### src/rtl/parity_frame_serializer_if.sv
// Handshake and serial-stream bundle for parity_frame_serializer.
// The master drives words in and observes the serial stream; the slave is the serializer.
interface parity_frame_serializer_if #(
  parameter int unsigned DATA_W = 8
);
  logic [DATA_W-1:0] in_data;
  logic              in_valid;
  logic              in_ready;
  logic              ser_out;
  logic              ser_valid;
  logic              ser_stb;
  logic              frame_last;

  modport master (
    output in_data, in_valid,
    input  in_ready, ser_out, ser_valid, ser_stb, frame_last
  );

  modport slave (
    input  in_data, in_valid,
    output in_ready, ser_out, ser_valid, ser_stb, frame_last
  );
endinterface

### src/rtl/parity_frame_serializer.sv
// Parallel-to-serial framer: LSB-first data bits, optional even-parity bit.
// Define SER_PARITY_EN to append the parity bit (frame = DATA_W+1 bits).
module parity_frame_serializer #(
  parameter int unsigned DATA_W   = 8,
  parameter int unsigned BAUD_DIV = 1
) (
  input  logic                      clk,
  input  logic                      reset,
  parity_frame_serializer_if.slave  bus
);

  localparam int unsigned BIT_W = $clog2(DATA_W + 1);
  localparam int unsigned DIV_W = (BAUD_DIV > 1) ? $clog2(BAUD_DIV) : 1;
  localparam logic [BIT_W-1:0] BIT_LAST = BIT_W'(DATA_W - 1);
  localparam logic [DIV_W-1:0] DIV_LAST = DIV_W'(BAUD_DIV - 1);

`ifdef SER_PARITY_EN
  typedef enum logic [1:0] {StIdle, StData, StPar} state_e;
`else
  typedef enum logic [0:0] {StIdle, StData} state_e;
`endif

  state_e            r_state, w_state_d;
  logic [DATA_W-1:0] r_shreg, w_shreg_d;
  logic [BIT_W-1:0]  r_bit_cnt, w_bit_cnt_d;
  logic [DIV_W-1:0]  r_div_cnt, w_div_cnt_d;
`ifdef SER_PARITY_EN
  logic              r_parity, w_parity_d;
`endif

  logic r_ser_out, r_ser_valid, r_ser_stb, r_frame_last;
  logic w_ser_out_d, w_ser_valid_d, w_ser_stb_d, w_frame_last_d;
  logic w_bit_stb;

  assign w_bit_stb = (r_div_cnt == DIV_LAST);

  always_comb begin
    w_state_d   = r_state;
    w_shreg_d   = r_shreg;
    w_bit_cnt_d = r_bit_cnt;
    w_div_cnt_d = r_div_cnt;
`ifdef SER_PARITY_EN
    w_parity_d  = r_parity;
`endif
    case (r_state)
      StIdle: begin
        if (bus.in_valid) begin
          w_state_d   = StData;
          w_shreg_d   = bus.in_data;
          w_bit_cnt_d = '0;
          w_div_cnt_d = '0;
`ifdef SER_PARITY_EN
          w_parity_d  = ^bus.in_data;
`endif
        end
      end
      StData: begin
        if (w_bit_stb) begin
          w_div_cnt_d = '0;
          w_shreg_d   = r_shreg >> 1;
          w_bit_cnt_d = r_bit_cnt + 1'b1;
          if (r_bit_cnt == BIT_LAST) begin
`ifdef SER_PARITY_EN
            w_state_d = StPar;
`else
            w_state_d = StIdle;
`endif
          end
        end else begin
          w_div_cnt_d = r_div_cnt + 1'b1;
        end
      end
`ifdef SER_PARITY_EN
      StPar: begin
        if (w_bit_stb) begin
          w_div_cnt_d = '0;
          w_state_d   = StIdle;
        end else begin
          w_div_cnt_d = r_div_cnt + 1'b1;
        end
      end
`endif
      default: w_state_d = StIdle;
    endcase
  end

  // Outputs are decoded from next state so the flops present them in the matching cycle.
  always_comb begin
    w_ser_valid_d = (w_state_d != StIdle);
    w_ser_stb_d   = w_ser_valid_d && (w_div_cnt_d == DIV_LAST);
`ifdef SER_PARITY_EN
    w_ser_out_d    = (w_state_d == StPar) ? w_parity_d : (w_shreg_d[0] & w_ser_valid_d);
    w_frame_last_d = (w_state_d == StPar);
`else
    w_ser_out_d    = w_shreg_d[0] & w_ser_valid_d;
    w_frame_last_d = (w_state_d == StData) && (w_bit_cnt_d == BIT_LAST);
`endif
  end

  always_ff @(posedge clk or posedge reset) begin
    if (reset) begin
      r_state      <= StIdle;
      r_shreg      <= '0;
      r_bit_cnt    <= '0;
      r_div_cnt    <= '0;
`ifdef SER_PARITY_EN
      r_parity     <= 1'b0;
`endif
      r_ser_out    <= 1'b0;
      r_ser_valid  <= 1'b0;
      r_ser_stb    <= 1'b0;
      r_frame_last <= 1'b0;
    end else begin
      r_state      <= w_state_d;
      r_shreg      <= w_shreg_d;
      r_bit_cnt    <= w_bit_cnt_d;
      r_div_cnt    <= w_div_cnt_d;
`ifdef SER_PARITY_EN
      r_parity     <= w_parity_d;
`endif
      r_ser_out    <= w_ser_out_d;
      r_ser_valid  <= w_ser_valid_d;
      r_ser_stb    <= w_ser_stb_d;
      r_frame_last <= w_frame_last_d;
    end
  end

  assign bus.in_ready   = (r_state == StIdle) & ~reset;
  assign bus.ser_out    = r_ser_out;
  assign bus.ser_valid  = r_ser_valid;
  assign bus.ser_stb    = r_ser_stb;
  assign bus.frame_last = r_frame_last;

endmodule
### src/flat_wrapper.sv
// flat-port wrapper written by rule: the top's interface ports become plain ports
module parity_frame_serializer_flat 
#(
  parameter int unsigned DATA_W   = 8,
  parameter int unsigned BAUD_DIV = 1
)
  (clk, reset, bus_in_data, bus_in_valid, bus_in_ready, bus_ser_out, bus_ser_valid, bus_ser_stb, bus_frame_last);
  parity_frame_serializer_if #(.DATA_W(DATA_W)) bus_i ();
  input  logic clk;
  input  logic reset;
  input wire logic [$bits(bus_i.in_data)-1:0] bus_in_data;
  input wire logic [$bits(bus_i.in_valid)-1:0] bus_in_valid;
  output wire logic [$bits(bus_i.in_ready)-1:0] bus_in_ready;
  output wire logic [$bits(bus_i.ser_out)-1:0] bus_ser_out;
  output wire logic [$bits(bus_i.ser_valid)-1:0] bus_ser_valid;
  output wire logic [$bits(bus_i.ser_stb)-1:0] bus_ser_stb;
  output wire logic [$bits(bus_i.frame_last)-1:0] bus_frame_last;
  assign bus_i.in_data = bus_in_data;
  assign bus_i.in_valid = bus_in_valid;
  assign bus_in_ready = bus_i.in_ready;
  assign bus_ser_out = bus_i.ser_out;
  assign bus_ser_valid = bus_i.ser_valid;
  assign bus_ser_stb = bus_i.ser_stb;
  assign bus_frame_last = bus_i.frame_last;
  parity_frame_serializer #(.DATA_W(DATA_W), .BAUD_DIV(BAUD_DIV)) u_core (.clk(clk), .reset(reset), .bus(bus_i));
endmodule
### config.mk
export PLATFORM = asap7
export DESIGN_NAME = parity_frame_serializer_flat
export DESIGN_NICKNAME = d
export VERILOG_FILES = /design/src/rtl/parity_frame_serializer_if.sv /design/src/rtl/parity_frame_serializer.sv /design/src/flat_wrapper.sv
export SDC_FILE = /design/constraint.sdc
export NUM_CORES = 1
export LEC_CHECK = 0
export BUFFER_PORTS_ARGS = -buffer_cell BUFx2_ASAP7_75t_R
export CORE_MARGIN = 0.75
export CORE_UTILIZATION = 58
export CORNER = TC
export DETAILED_ROUTE_END_ITERATION = 8
export PLACE_DENSITY = 0.83
export SLEW_MARGIN = 20
export SYNTH_ARGS = -nofsm -noshare
export SYNTH_HDL_FRONTEND = slang
export SYNTH_SLANG_ARGS = --single-unit
### constraint.sdc
# times in ps, capacitances in fF
create_clock -name clk -period 420 [get_ports clk]
set_input_delay 21 -clock clk [delete_from_list [all_inputs] [get_ports clk]]
set_output_delay 21 -clock clk [all_outputs]
set_load 5 [all_outputs]
==> impl_metrics.env, run 1 <==
export IMPL_timing_final_crit_share=0.601
export IMPL_path_clk_slew_ps=28
export IMPL_synthAdderAreaFrac=0
export IMPL_p_switching_uw=70.8
export IMPL_hp_class="in -> reg"
export IMPL_wl_m3_um=100
export IMPL_ys_seq_area_frac=0.505
export IMPL_worstPathRequired_ps=399
export IMPL_hold_path_depth=2
export IMPL_drtIter0Drc=24
export IMPL_worstMarginPinSlew_ps=142
export IMPL_drc_errors=0
export IMPL_worst_setup_path_start_kind="flop"
export IMPL_insertion_delay_ps=44
export IMPL_wl_m4_um=25
export IMPL_rr_worst_depth=3
export IMPL_cp_top_family="flip-flops"
export IMPL_wl_m2_um=63
export IMPL_skew_ps=3.61
export IMPL_drtAntennaViolNets=0
export IMPL_cts_tree="done"
export IMPL_rr_endpoint="u_core.bus.ser_out$_DFF_PP0_"
export IMPL_drv_cap=0
export IMPL_cts_htree_levels=1
export IMPL_swShare=0.373
export IMPL_path_cells="INVx2 > BUFx2"
export IMPL_n_antenna_cell=0
export IMPL_relSlewSlack=0.557
export IMPL_grt_usage=0.0770
export IMPL_rows=16
export IMPL_fin_ws_ps=168
export IMPL_multi_input_area_sq_um=4.55
export IMPL_end_kind="output port"
export IMPL_cts_resized=0
export IMPL_gp_congestion=0.494
export IMPL_drv_slew=0
export IMPL_die_area_sq_um=36.6
export IMPL_clock_path_buffers=2
export IMPL_synth_xor_area_frac=0.0133
export IMPL_port_buffers=15
export IMPL_utilization=0.745
export IMPL_drtPass1Iterations=4
export IMPL_cellPowerDensity_nw_per_um2=13000
export IMPL_start_util=0.613
export IMPL_clock_sinks=16
export IMPL_synth_warnings=1
export IMPL_setup_viol=0
export IMPL_cts_buffers_inserted=3
export IMPL_grt_pass1_vias=767
export IMPL_grt_overflow_total=0
export IMPL_hold_start="bus_in_data[3]"
export IMPL_n_fill_cell=97
export IMPL_detailed_place_hpwl_um=145
export IMPL_wl_per_cell_um=1.40
export IMPL_syn_area_per_cell_sq_um=0.152
export IMPL_netlist_instances=79
export IMPL_ir_worst_vdd_mv=4.47
export IMPL_yosys_area_share_simple=0.192
export IMPL_clkPwrFrac=0.155
export IMPL_grt_pass1_wl_um=339
export IMPL_cpPeakStageDelay_ps=96
export IMPL_seqPwrFrac=0.391
export IMPL_rsz0062_at_grt="no"
export IMPL_fin_crit_ps=252
export IMPL_cp_max_fo=16
export IMPL_r2r_start="u_core.r_div_cnt$_DFF_PP0_"
export IMPL_seqCellArea_sq_um=6.07
export IMPL_synth_comb_area_leader="simple AND/OR/NAND/NOR gates"
export IMPL_drive_gt1_frac=0.345
export IMPL_area_growth_pct=21.5
export IMPL_fmax_mhz=3960
export IMPL_leakage_uw=0.00920
export IMPL_nNetsFinal=122
export IMPL_combPwrFrac=0.454
export IMPL_p_int_uw=119
export IMPL_yosysUniqueCellTypes=29
export IMPL_hold_viol=0
export IMPL_routed_via_density=5.82
export IMPL_cp_arrival_ps=231
export IMPL_p_total_uw=190
export IMPL_via_count=827
export IMPL_grt_max_degree=18
export IMPL_core_area_sq_um=19.6
export IMPL_ff2ff_setup_slack_ps=173
export IMPL_root_buffer="BUFx2"
export IMPL_synth_compound_area_frac=0.174
export IMPL_die_h_um=6.05
export IMPL_synth_seq_cells=16
export IMPL_final_setup_tns_ps=0
export IMPL_worstHoldEndpoint="u_core.r_shreg[3]$_DFFE_PP0P_"
export IMPL_outcome="finished, final reports clean"
export IMPL_pre_cts_ws_ps=178
export IMPL_cpMaxStageDelayCell="DFFASRHQNx1"
export IMPL_syn_area_sq_um=12.0
export IMPL_die_w_um=6.05
export IMPL_wl_um=199
export IMPL_crit_type="reg -> out"
export IMPL_io_pins=16
export IMPL_path_depth=2
export IMPL_crit_buf_inv=2
-- worst max-delay path by stage --
stage	endpoint	start
2_1_floorplan	u_core.bus.ser_out$_DFF_PP0_	u_core.r_bit_cnt[1]$_DFF_PP0_
3_3_place_gp	u_core.bus.ser_out$_DFF_PP0_	u_core.r_div_cnt$_DFF_PP0_
3_5_place_dp	u_core.bus.ser_out$_DFF_PP0_	u_core.r_div_cnt$_DFF_PP0_
4_1_cts	bus_ser_valid	u_core.bus.ser_stb$_DFF_PP0_
5_1_grt	bus_ser_valid	u_core.bus.ser_stb$_DFF_PP0_
6_report	bus_ser_valid	u_core.bus.ser_stb$_DFF_PP0_
-- layer usage --
| metal | vias up | GRT usage | share of wire |
|---|---|---|---|
| M3 | 69 | 0.135 | 0.50 |
| M1 | 317 | - | - |
| M5 | 0 | 0.0439 | 0.050 |
| M6 | 0 | 0 | 0 |
| M2 | 429 | 0.182 | 0.32 |
| M7 | - | 0 | 0 |
| M4 | 12 | 0.0253 | 0.13 |
-- final cells by class --
type	instances	area share
Timing Repair Buffer	17	0.0849
Tap cell	32	0.0639
Tie cell	16	0.0480
Sequential cell	16	0.416
Inverter	16	0.0490
Clock buffer	4	0.0270
Multi-Input combinational cell	41	0.312
-- synthesized netlist by cell type (all sizes together) --
cell	count	area [sq um]
AND3	8	0.700
AND4	3	0.321
INV	16	0.714
OAI21	1	0.117
AO21	4	0.350
OR4	1	0.117
OR3	1	0.0875
NAND2	1	0.0875
BUF	5	0.642
TIEHI	1	0.0437
AOI211	1	0.175
OA211	1	0.117
AOI21	1	0.117
OR2	2	0.175
AND2	3	0.321
OR5	1	0.117
AND5	1	0.117
XNOR2	1	0.160
DFFASRHQN	16	6.07
AO32	2	0.248
NOR2	3	0.262
AO221	6	0.962
-- cells by family (layout without fill, tap and decap cells) --
family / count (synthesis) / count (layout)
and+or+nand+nor: 24 / 24
buffers and inverters: 21 / 37
AOI/OAI and AO/OA: 16 / 16
DFF: 16 / 16
other: 1 / 16
xor gates and xnor gates: 1 / 1
-- sequential cells by signal (all words and copies together) (netlist names) --
| register | flops |
|---|---|
| u_core.bus.frame_last | 1 |
| u_core.r_bit_cnt | 4 |
| u_core.bus.ser_out | 1 |
| u_core.bus.ser_stb | 1 |
| u_core.r_div_cnt | 1 |
| u_core.r_shreg | 8 |
-- power by group through the flow --
stage          sequential, uW  combinational, uW  clock [uW]
2_1_floorplan            70.6               84.9           0
3_3_place_gp             75.0               84.4           0
3_5_place_dp             75.4               84.8           0
4_1_cts                  74.1               85.2        29.4
5_1_grt                  75.6               90.5        31.1
6_report                 74.2               86.2        29.3
-- placed cells by master (no fill, tap or decap), drive strengths merged --
cell type	n
OR2	2
OR5	1
AOI211	1
NAND2	1
BUF	21
AO21	4
AOI21	1
AND4	3
AND2	3
OAI21	1
DFFASRHQN	16
AND3	8
OA211	1
OR4	1
XNOR2	1
INV	16
OR3	1
AO32	2
AO221	6
TIEHI	16
NOR2	3
AND5	1
-- per-stage QoR --
stage | instances | hold WS, ps | cell area [sq um]
global route | 142 | 0.268 | 14.6
detailed placement | 136 | 54.7 | 14.1
floorplan | 94 | 31.9 | 12.7
global placement | 136 | 54.4 | 14.1
finish | 142 | 2.91 | 14.6
CTS | 140 | 1.74 | 14.4
-- timing repair --
item	4_1_cts	5_1_grt
setup buffers	0	0
hold buffers	0	2
endpoints found under the hold margin	0	2
endpoints found under the setup margin	0	0
(Power assumes the default switching activity.)
==> inputs of run 2 (changes only) <==
--- a/config.mk
+++ b/config.mk
@@ -7,10 +7,10 @@
 export LEC_CHECK = 0
 export BUFFER_PORTS_ARGS = -buffer_cell BUFx2_ASAP7_75t_R
 export CORE_MARGIN = 0.75
-export CORE_UTILIZATION = 58
+export CORE_UTILIZATION = 49
 export CORNER = TC
 export DETAILED_ROUTE_END_ITERATION = 8
-export PLACE_DENSITY = 0.83
+export PLACE_DENSITY = 0.75
 export SLEW_MARGIN = 20
 export SYNTH_ARGS = -nofsm -noshare
 export SYNTH_HDL_FRONTEND = slang
==> constraint.sdc (replaced) <==
# times in ps, capacitances in fF
create_clock -name clk -period 210 [get_ports clk]
set_input_delay 10.5 -clock clk [delete_from_list [all_inputs] [get_ports clk]]
set_output_delay 10.5 -clock clk [all_outputs]
set_load 5 [all_outputs]
==> run 2 against run 1 <==
  * Highest routed layer unchanged
  * Sequential share of layout area down 4.7 points
  * Setup slack lost 170 ps
  * Largest power group unchanged
  * Total power is 110% higher
==> impl_metrics.env, run 2 (synthesis gave the netlist of run 1 again) <==
export IMPL_outcome="finished, final reports clean"
export IMPL_largest_reg_flops=8
export IMPL_end_kind="flop"
export IMPL_final_setup_tns_ps=0
export IMPL_insertion_delay_ps=43
export IMPL_drc_errors=0
export IMPL_cp_arrival_ps=235
export IMPL_gp_congestion=0.463
export IMPL_die_w_um=6.45
export IMPL_grt_pass1_wl_um=362
export IMPL_nNetsFinal=145
export IMPL_ff2ff_setup_slack_ps=1
export IMPL_cp_top_family="flip-flops"
export IMPL_leakage_uw=0.0121
export IMPL_hp_class="in -> async"
export IMPL_rows=18
export IMPL_worstMarginPinSlew_ps=54.2
export IMPL_setup_viol=0
export IMPL_cts_resized=0
export IMPL_r2r_start="u_core.bus.ser_stb$_DFF_PP0_"
export IMPL_fin_crit_ps=209
export IMPL_swShare=0.368
export IMPL_seqPwrFrac=0.340
export IMPL_hold_viol=0
export IMPL_die_area_sq_um=41.6
export IMPL_cpPeakStageDelay_ps=70
export IMPL_path_clk_slew_ps=27
export IMPL_drtAntennaViolNets=0
export IMPL_worst_setup_path_start_kind="flop"
export IMPL_crit_type="reg -> reg"
export IMPL_cellPowerDensity_nw_per_um2=24400
export IMPL_wl_per_cell_um=1.30
export IMPL_p_switching_uw=148
export IMPL_final_common_cell="BUFx2"
export IMPL_skew_ps=3.51
export IMPL_via_count=932
export IMPL_worstPathRequired_ps=236
export IMPL_grt_usage=0.0682
export IMPL_root_buffer="BUFx2"
export IMPL_timing_final_crit_share=0.995
export IMPL_die_h_um=6.45
export IMPL_fmax_mhz=4780
export IMPL_path_depth=4
export IMPL_n_antenna_cell=0
export IMPL_drtPass1Iterations=2
export IMPL_core_area_sq_um=23.9
export IMPL_drv_cap=0
export IMPL_clkPwrFrac=0.103
export IMPL_detailed_place_hpwl_um=154
export IMPL_rsz0062_at_grt="yes"
export IMPL_cts_tree="done"
export IMPL_area_growth_pct=36.9
export IMPL_io_pins=16
export IMPL_grt_pass1_vias=853
export IMPL_cts_htree_levels=1
export IMPL_grt_max_degree=17
export IMPL_path_cells="BUFx3 > AND2x4 > AOI21x1 > AO221x2"
export IMPL_cpMaxStageDelayCell="DFFASRHQNx1"
export IMPL_setup_worst_path_start="u_core.bus.ser_stb$_DFF_PP0_"
export IMPL_start_util=0.503
export IMPL_routed_via_density=5.55
export IMPL_cts_buffers_inserted=3
export IMPL_regMostFlops="u_core.r_shreg"
export IMPL_whs_ps=4.85
export IMPL_relSlewSlack=0.830
export IMPL_p_int_uw=254
export IMPL_ir_worst_vdd_mv=11.1
export IMPL_crit_buf_inv=1
export IMPL_rr_endpoint="u_core.r_shreg[1]$_DFFE_PP0P_"
export IMPL_layout_common_cells="BUFx2 (27), BUFx3 (16), DFFASRHQNx1 (16), TIEHIx1 (16), INVx1 (15)"
export IMPL_clock_path_buffers=2
export IMPL_cp_endpoint="u_core.r_shreg[1]$_DFFE_PP0P_"
export IMPL_drv_slew=0
export IMPL_combPwrFrac=0.558
export IMPL_cp_max_fo=8
export IMPL_wl_um=218
export IMPL_drive_gt1_frac=0.455
export IMPL_rr_worst_depth=4
export IMPL_clock_sinks=16
export IMPL_reg_top3="u_core.r_shreg x8, u_core.r_bit_cnt x4"
export IMPL_port_buffers=15
export IMPL_grt_overflow_total=0
export IMPL_drtIter0Drc=15
[run 2: cell types whose count changed in the layout (fill, tap and decap cells not counted)]
cell	change
BUFx3	+16
BUFx8	-1
BUFx2	+7
[run 2: final cells by class]
class | instances | area [sq um]
Tap cell | 36 | 1.05
Multi-Input combinational cell | 41 | 4.55
Timing Repair Buffer | 40 | 3.15
Sequential cell | 16 | 6.07
Tie cell | 16 | 0.700
Clock buffer | 3 | 0.219
Inverter | 16 | 0.714
Fill cell | 124 | 7.44
[run 2: worst min-delay path by stage]
stage,from,end,slack (ps),cells after the start
2_1_floorplan,bus_in_valid,u_core.r_div_cnt$_DFF_PP0_,21,2
3_3_place_gp,reset,u_core.r_div_cnt$_DFF_PP0_,40,3
3_5_place_dp,reset,u_core.bus.ser_out$_DFF_PP0_,40,3
4_1_cts,reset,u_core.bus.ser_out$_DFF_PP0_,5,4
5_1_grt,bus_in_data[0],u_core.r_shreg[0]$_DFF_PP0_,5,3
6_report,reset,u_core.bus.ser_out$_DFF_PP0_,5,4
[run 2: power groups by stage]
stage                     registers (uW)  logic (uW)  clock network (uW)
after detailed placement             143         196                   0
after CTS                            136         214                41.7
after floorplan                      141         170                   0
after global routing                 138         235                44.9
final                                136         224                41.2
after global placement               142         193                   0
[run 2: stage by stage]
step	total power (uW)	utilization	cell area, sq um	setup slack (ps)	std cells
6_report	401	0.689	16.4	0.980	168
4_1_cts	392	0.674	16.1	2.55	164
3_5_place_dp	339	0.626	15.0	-7.53	149
3_3_place_gp	335	0.626	15.0	-3.86	149
5_1_grt	418	0.689	16.4	-3.22	168
2_1_floorplan	311	-	12.7	4.24	94
[run 2: worst min-delay path, cell delays in order]
cell and delay [ps]:
BUFx2 15, BUFx2 17, INVx1 8, BUFx3 32
[run 2: layer usage]
layer,wire length (um),global-route usage,vias to the layer above,part of all wire
M5,10,0.0296,0,0.046
M4,22,0.0193,14,0.10
M7,0,0,-,0
M6,0,0,0,0
M1,-,-,362,-
M2,72,0.142,492,0.33
M3,112,0.142,64,0.51
[run 2: timing repair]
item                                    in CTS  in global routing
pin swaps                                    7                  1
hold endpoints to repair                    25                  0
endpoints found under the setup margin       9                  7
setup buffers                                3                  4
hold buffers                                 9                  0
==> inputs of run 3 (changes only) <==
==> constraint.sdc (replaced) <==
# times in ps, capacitances in fF
create_clock -name clk -period 210 [get_ports clk]
set_input_delay 42 -clock clk [delete_from_list [all_inputs] [get_ports clk]]
set_output_delay 42 -clock clk [all_outputs]
set_load 5 [all_outputs]
==> run 3 against run 2 <==
  * The flow now finishes with violations (negative setup slack)
  * Final area down 1.1%
  * Via count fell by 2.3%
  * Total power grew 8.8%
  * Sequential share of layout area is 0.40 points higher
  * Clock skew is 0.47 ps lower
  * First-iteration DRC count is 53% higher
  * Register-to-register slack got worse by 6 ps
  * Flip-flop and latch count unchanged
  * Clock power rose by 43%
  * Wire length decreased by 3.7%
  * Core utilization down 0.73 points
  * Critical endpoint is now bus_in_ready
  * Highest routed layer unchanged
==> impl_metrics.env, run 3 (synthesis gave the netlist of run 1 again) <==
export IMPL_grt_usage=0.0691
export IMPL_worst_setup_path_start_kind="flop"
export IMPL_die_h_um=6.45
export IMPL_skew_ps=3.04
export IMPL_drtAntennaViolNets=0
export IMPL_pre_cts_ws_ps=-15.6
export IMPL_routed_via_density=5.77
export IMPL_ir_worst_vdd_mv=9.48
export IMPL_worstPathRequired_ps=168
export IMPL_regMostFlops="u_core.r_shreg"
export IMPL_fin_crit_ps=218
export IMPL_path_cells="BUFx3 > AND2x4 > BUFx6f"
export IMPL_cellPowerDensity_nw_per_um2=26800
export IMPL_n_antenna_cell=0
export IMPL_setup_viol=11
export IMPL_drtPass1Iterations=2
export IMPL_p_switching_uw=155
export IMPL_timing_final_crit_share=1.04
export IMPL_core_area_sq_um=23.9
export IMPL_die_area_sq_um=41.6
export IMPL_clock_sinks=16
export IMPL_insertion_delay_ps=43
export IMPL_detailed_place_hpwl_um=156
export IMPL_worstMarginPinSlew_ps=55.8
export IMPL_cpPeakStageDelay_ps=67
export IMPL_combPwrFrac=0.553
export IMPL_seqPwrFrac=0.312
export IMPL_p_int_uw=282
export IMPL_cts_tree="done"
export IMPL_violations="negative setup slack"
export IMPL_fin_ws_ps=-8.08
export IMPL_layout_common_cells="DFFASRHQNx1 (16), TIEHIx1 (16), INVx1 (15), BUFx2 (15), BUFx3 (11)"
export IMPL_clock_path_buffers=2
export IMPL_setup_worst_path_start="u_core.bus.ser_stb$_DFF_PP0_"
export IMPL_wl_per_cell_um=1.33
export IMPL_cp_arrival_ps=176
export IMPL_hp_class="in -> async"
export IMPL_root_buffer="BUFx2"
export IMPL_drv_cap=0
export IMPL_cts_hold_buf=0
export IMPL_outcome="finished with violations"
export IMPL_largest_reg_flops=8
export IMPL_drtIter0Drc=23
export IMPL_r2r_start="u_core.bus.ser_stb$_DFF_PP0_"
export IMPL_wl_um=210
export IMPL_ff2ff_setup_slack_ps=-5
export IMPL_hold_viol=0
export IMPL_leakage_uw=0.0128
export IMPL_die_w_um=6.45
export IMPL_end_kind="output port"
export IMPL_drive_gt1_frac=0.410
export IMPL_grt_pass1_vias=842
export IMPL_gp_congestion=0.462
export IMPL_nNetsFinal=134
export IMPL_port_buffers=15
export IMPL_clkPwrFrac=0.135
export IMPL_drc_errors=0
export IMPL_relSlewSlack=0.826
export IMPL_cp_max_fo=2
export IMPL_p_total_uw=436
export IMPL_whs_ps=20.3
export IMPL_grt_pass1_wl_um=349
export IMPL_rr_worst_depth=5
export IMPL_rr_endpoint="u_core.r_shreg[5]$_DFFE_PP0P_"
export IMPL_n_fill_cell=126
export IMPL_fmax_mhz=4590
export IMPL_final_setup_tns_ps=-41.0
export IMPL_io_pins=16
export IMPL_path_clk_slew_ps=28
export IMPL_rsz0062_at_grt="yes"
export IMPL_via_count=911
export IMPL_rows=18
export IMPL_drv_slew=0
export IMPL_grt_overflow_total=0
export IMPL_cpMaxStageDelayCell="DFFASRHQNx1"
export IMPL_area_growth_pct=35.4
export IMPL_cts_htree_levels=1
export IMPL_start_util=0.503
export IMPL_grt_max_degree=17
export IMPL_crit_type="reg -> out"
export IMPL_reg_top3="u_core.r_shreg x8, u_core.r_bit_cnt x4"
export IMPL_swShare=0.355
export IMPL_cts_buffers_inserted=3
## run 3: layer usage
layer  GRT usage  vias to the layer above  wire (um)
M7             0                        -          0
M5        0.0370                        0          7
M6             0                        0          0
M2         0.141                      485         68
M4        0.0214                       17         20
M3         0.140                       68        113
M1             -                      341          -
## run 3: cell type report
type	count	area (sq um)	area share
Clock buffer	4	0.394	0.0242
Inverter	16	0.744	0.0457
Timing Repair Buffer	29	2.71	0.167
Multi-Input combinational cell	41	4.61	0.283
Tie cell	16	0.700	0.0430
Sequential cell	16	6.07	0.373
Tap cell	36	1.05	0.0645
## run 3: timing repair
action	4_1_cts	5_1_grt
endpoints found under the setup margin	13	13
setup buffers	7	0
resized for setup	7	7
pin swaps	7	1
## run 3: worst max-delay path by stage
stage | cells after the start | slack, ps | end
2_1_floorplan | 3 | 4 | u_core.bus.ser_out$_DFF_PP0_
3_3_place_gp | 3 | -11 | u_core.r_shreg[7]$_DFFE_PP0P_
3_5_place_dp | 3 | -16 | u_core.r_shreg[5]$_DFFE_PP0P_
4_1_cts | 3 | -6 | bus_in_ready
5_1_grt | 3 | -14 | bus_in_ready
6_report | 3 | -8 | bus_in_ready
## run 3: metrics by stage
stage / std cells / cell area, sq um / utilization
3_3_place_gp: 147 / 14.8 / 0.621
5_1_grt: 158 / 16.3 / 0.681
6_report: 158 / 16.3 / 0.681
4_1_cts: 158 / 16.1 / 0.673
3_5_place_dp: 147 / 14.8 / 0.621
2_1_floorplan: 94 / 12.7 / -
## run 3: power groups by stage
stage	combinational [uW]	clock, uW	sequential [uW]
final	242	58.8	136
after global routing	251	62.9	138
after CTS	230	59.7	136
after detailed placement	192	0	144
after global placement	190	0	142
after floorplan	170	0	141
## run 3: critical path, delay by kind of cell (launching register included)
kind          cells  cell delay (ps)
buf+inv           2               45
flops             1               67
simple gates      1               20
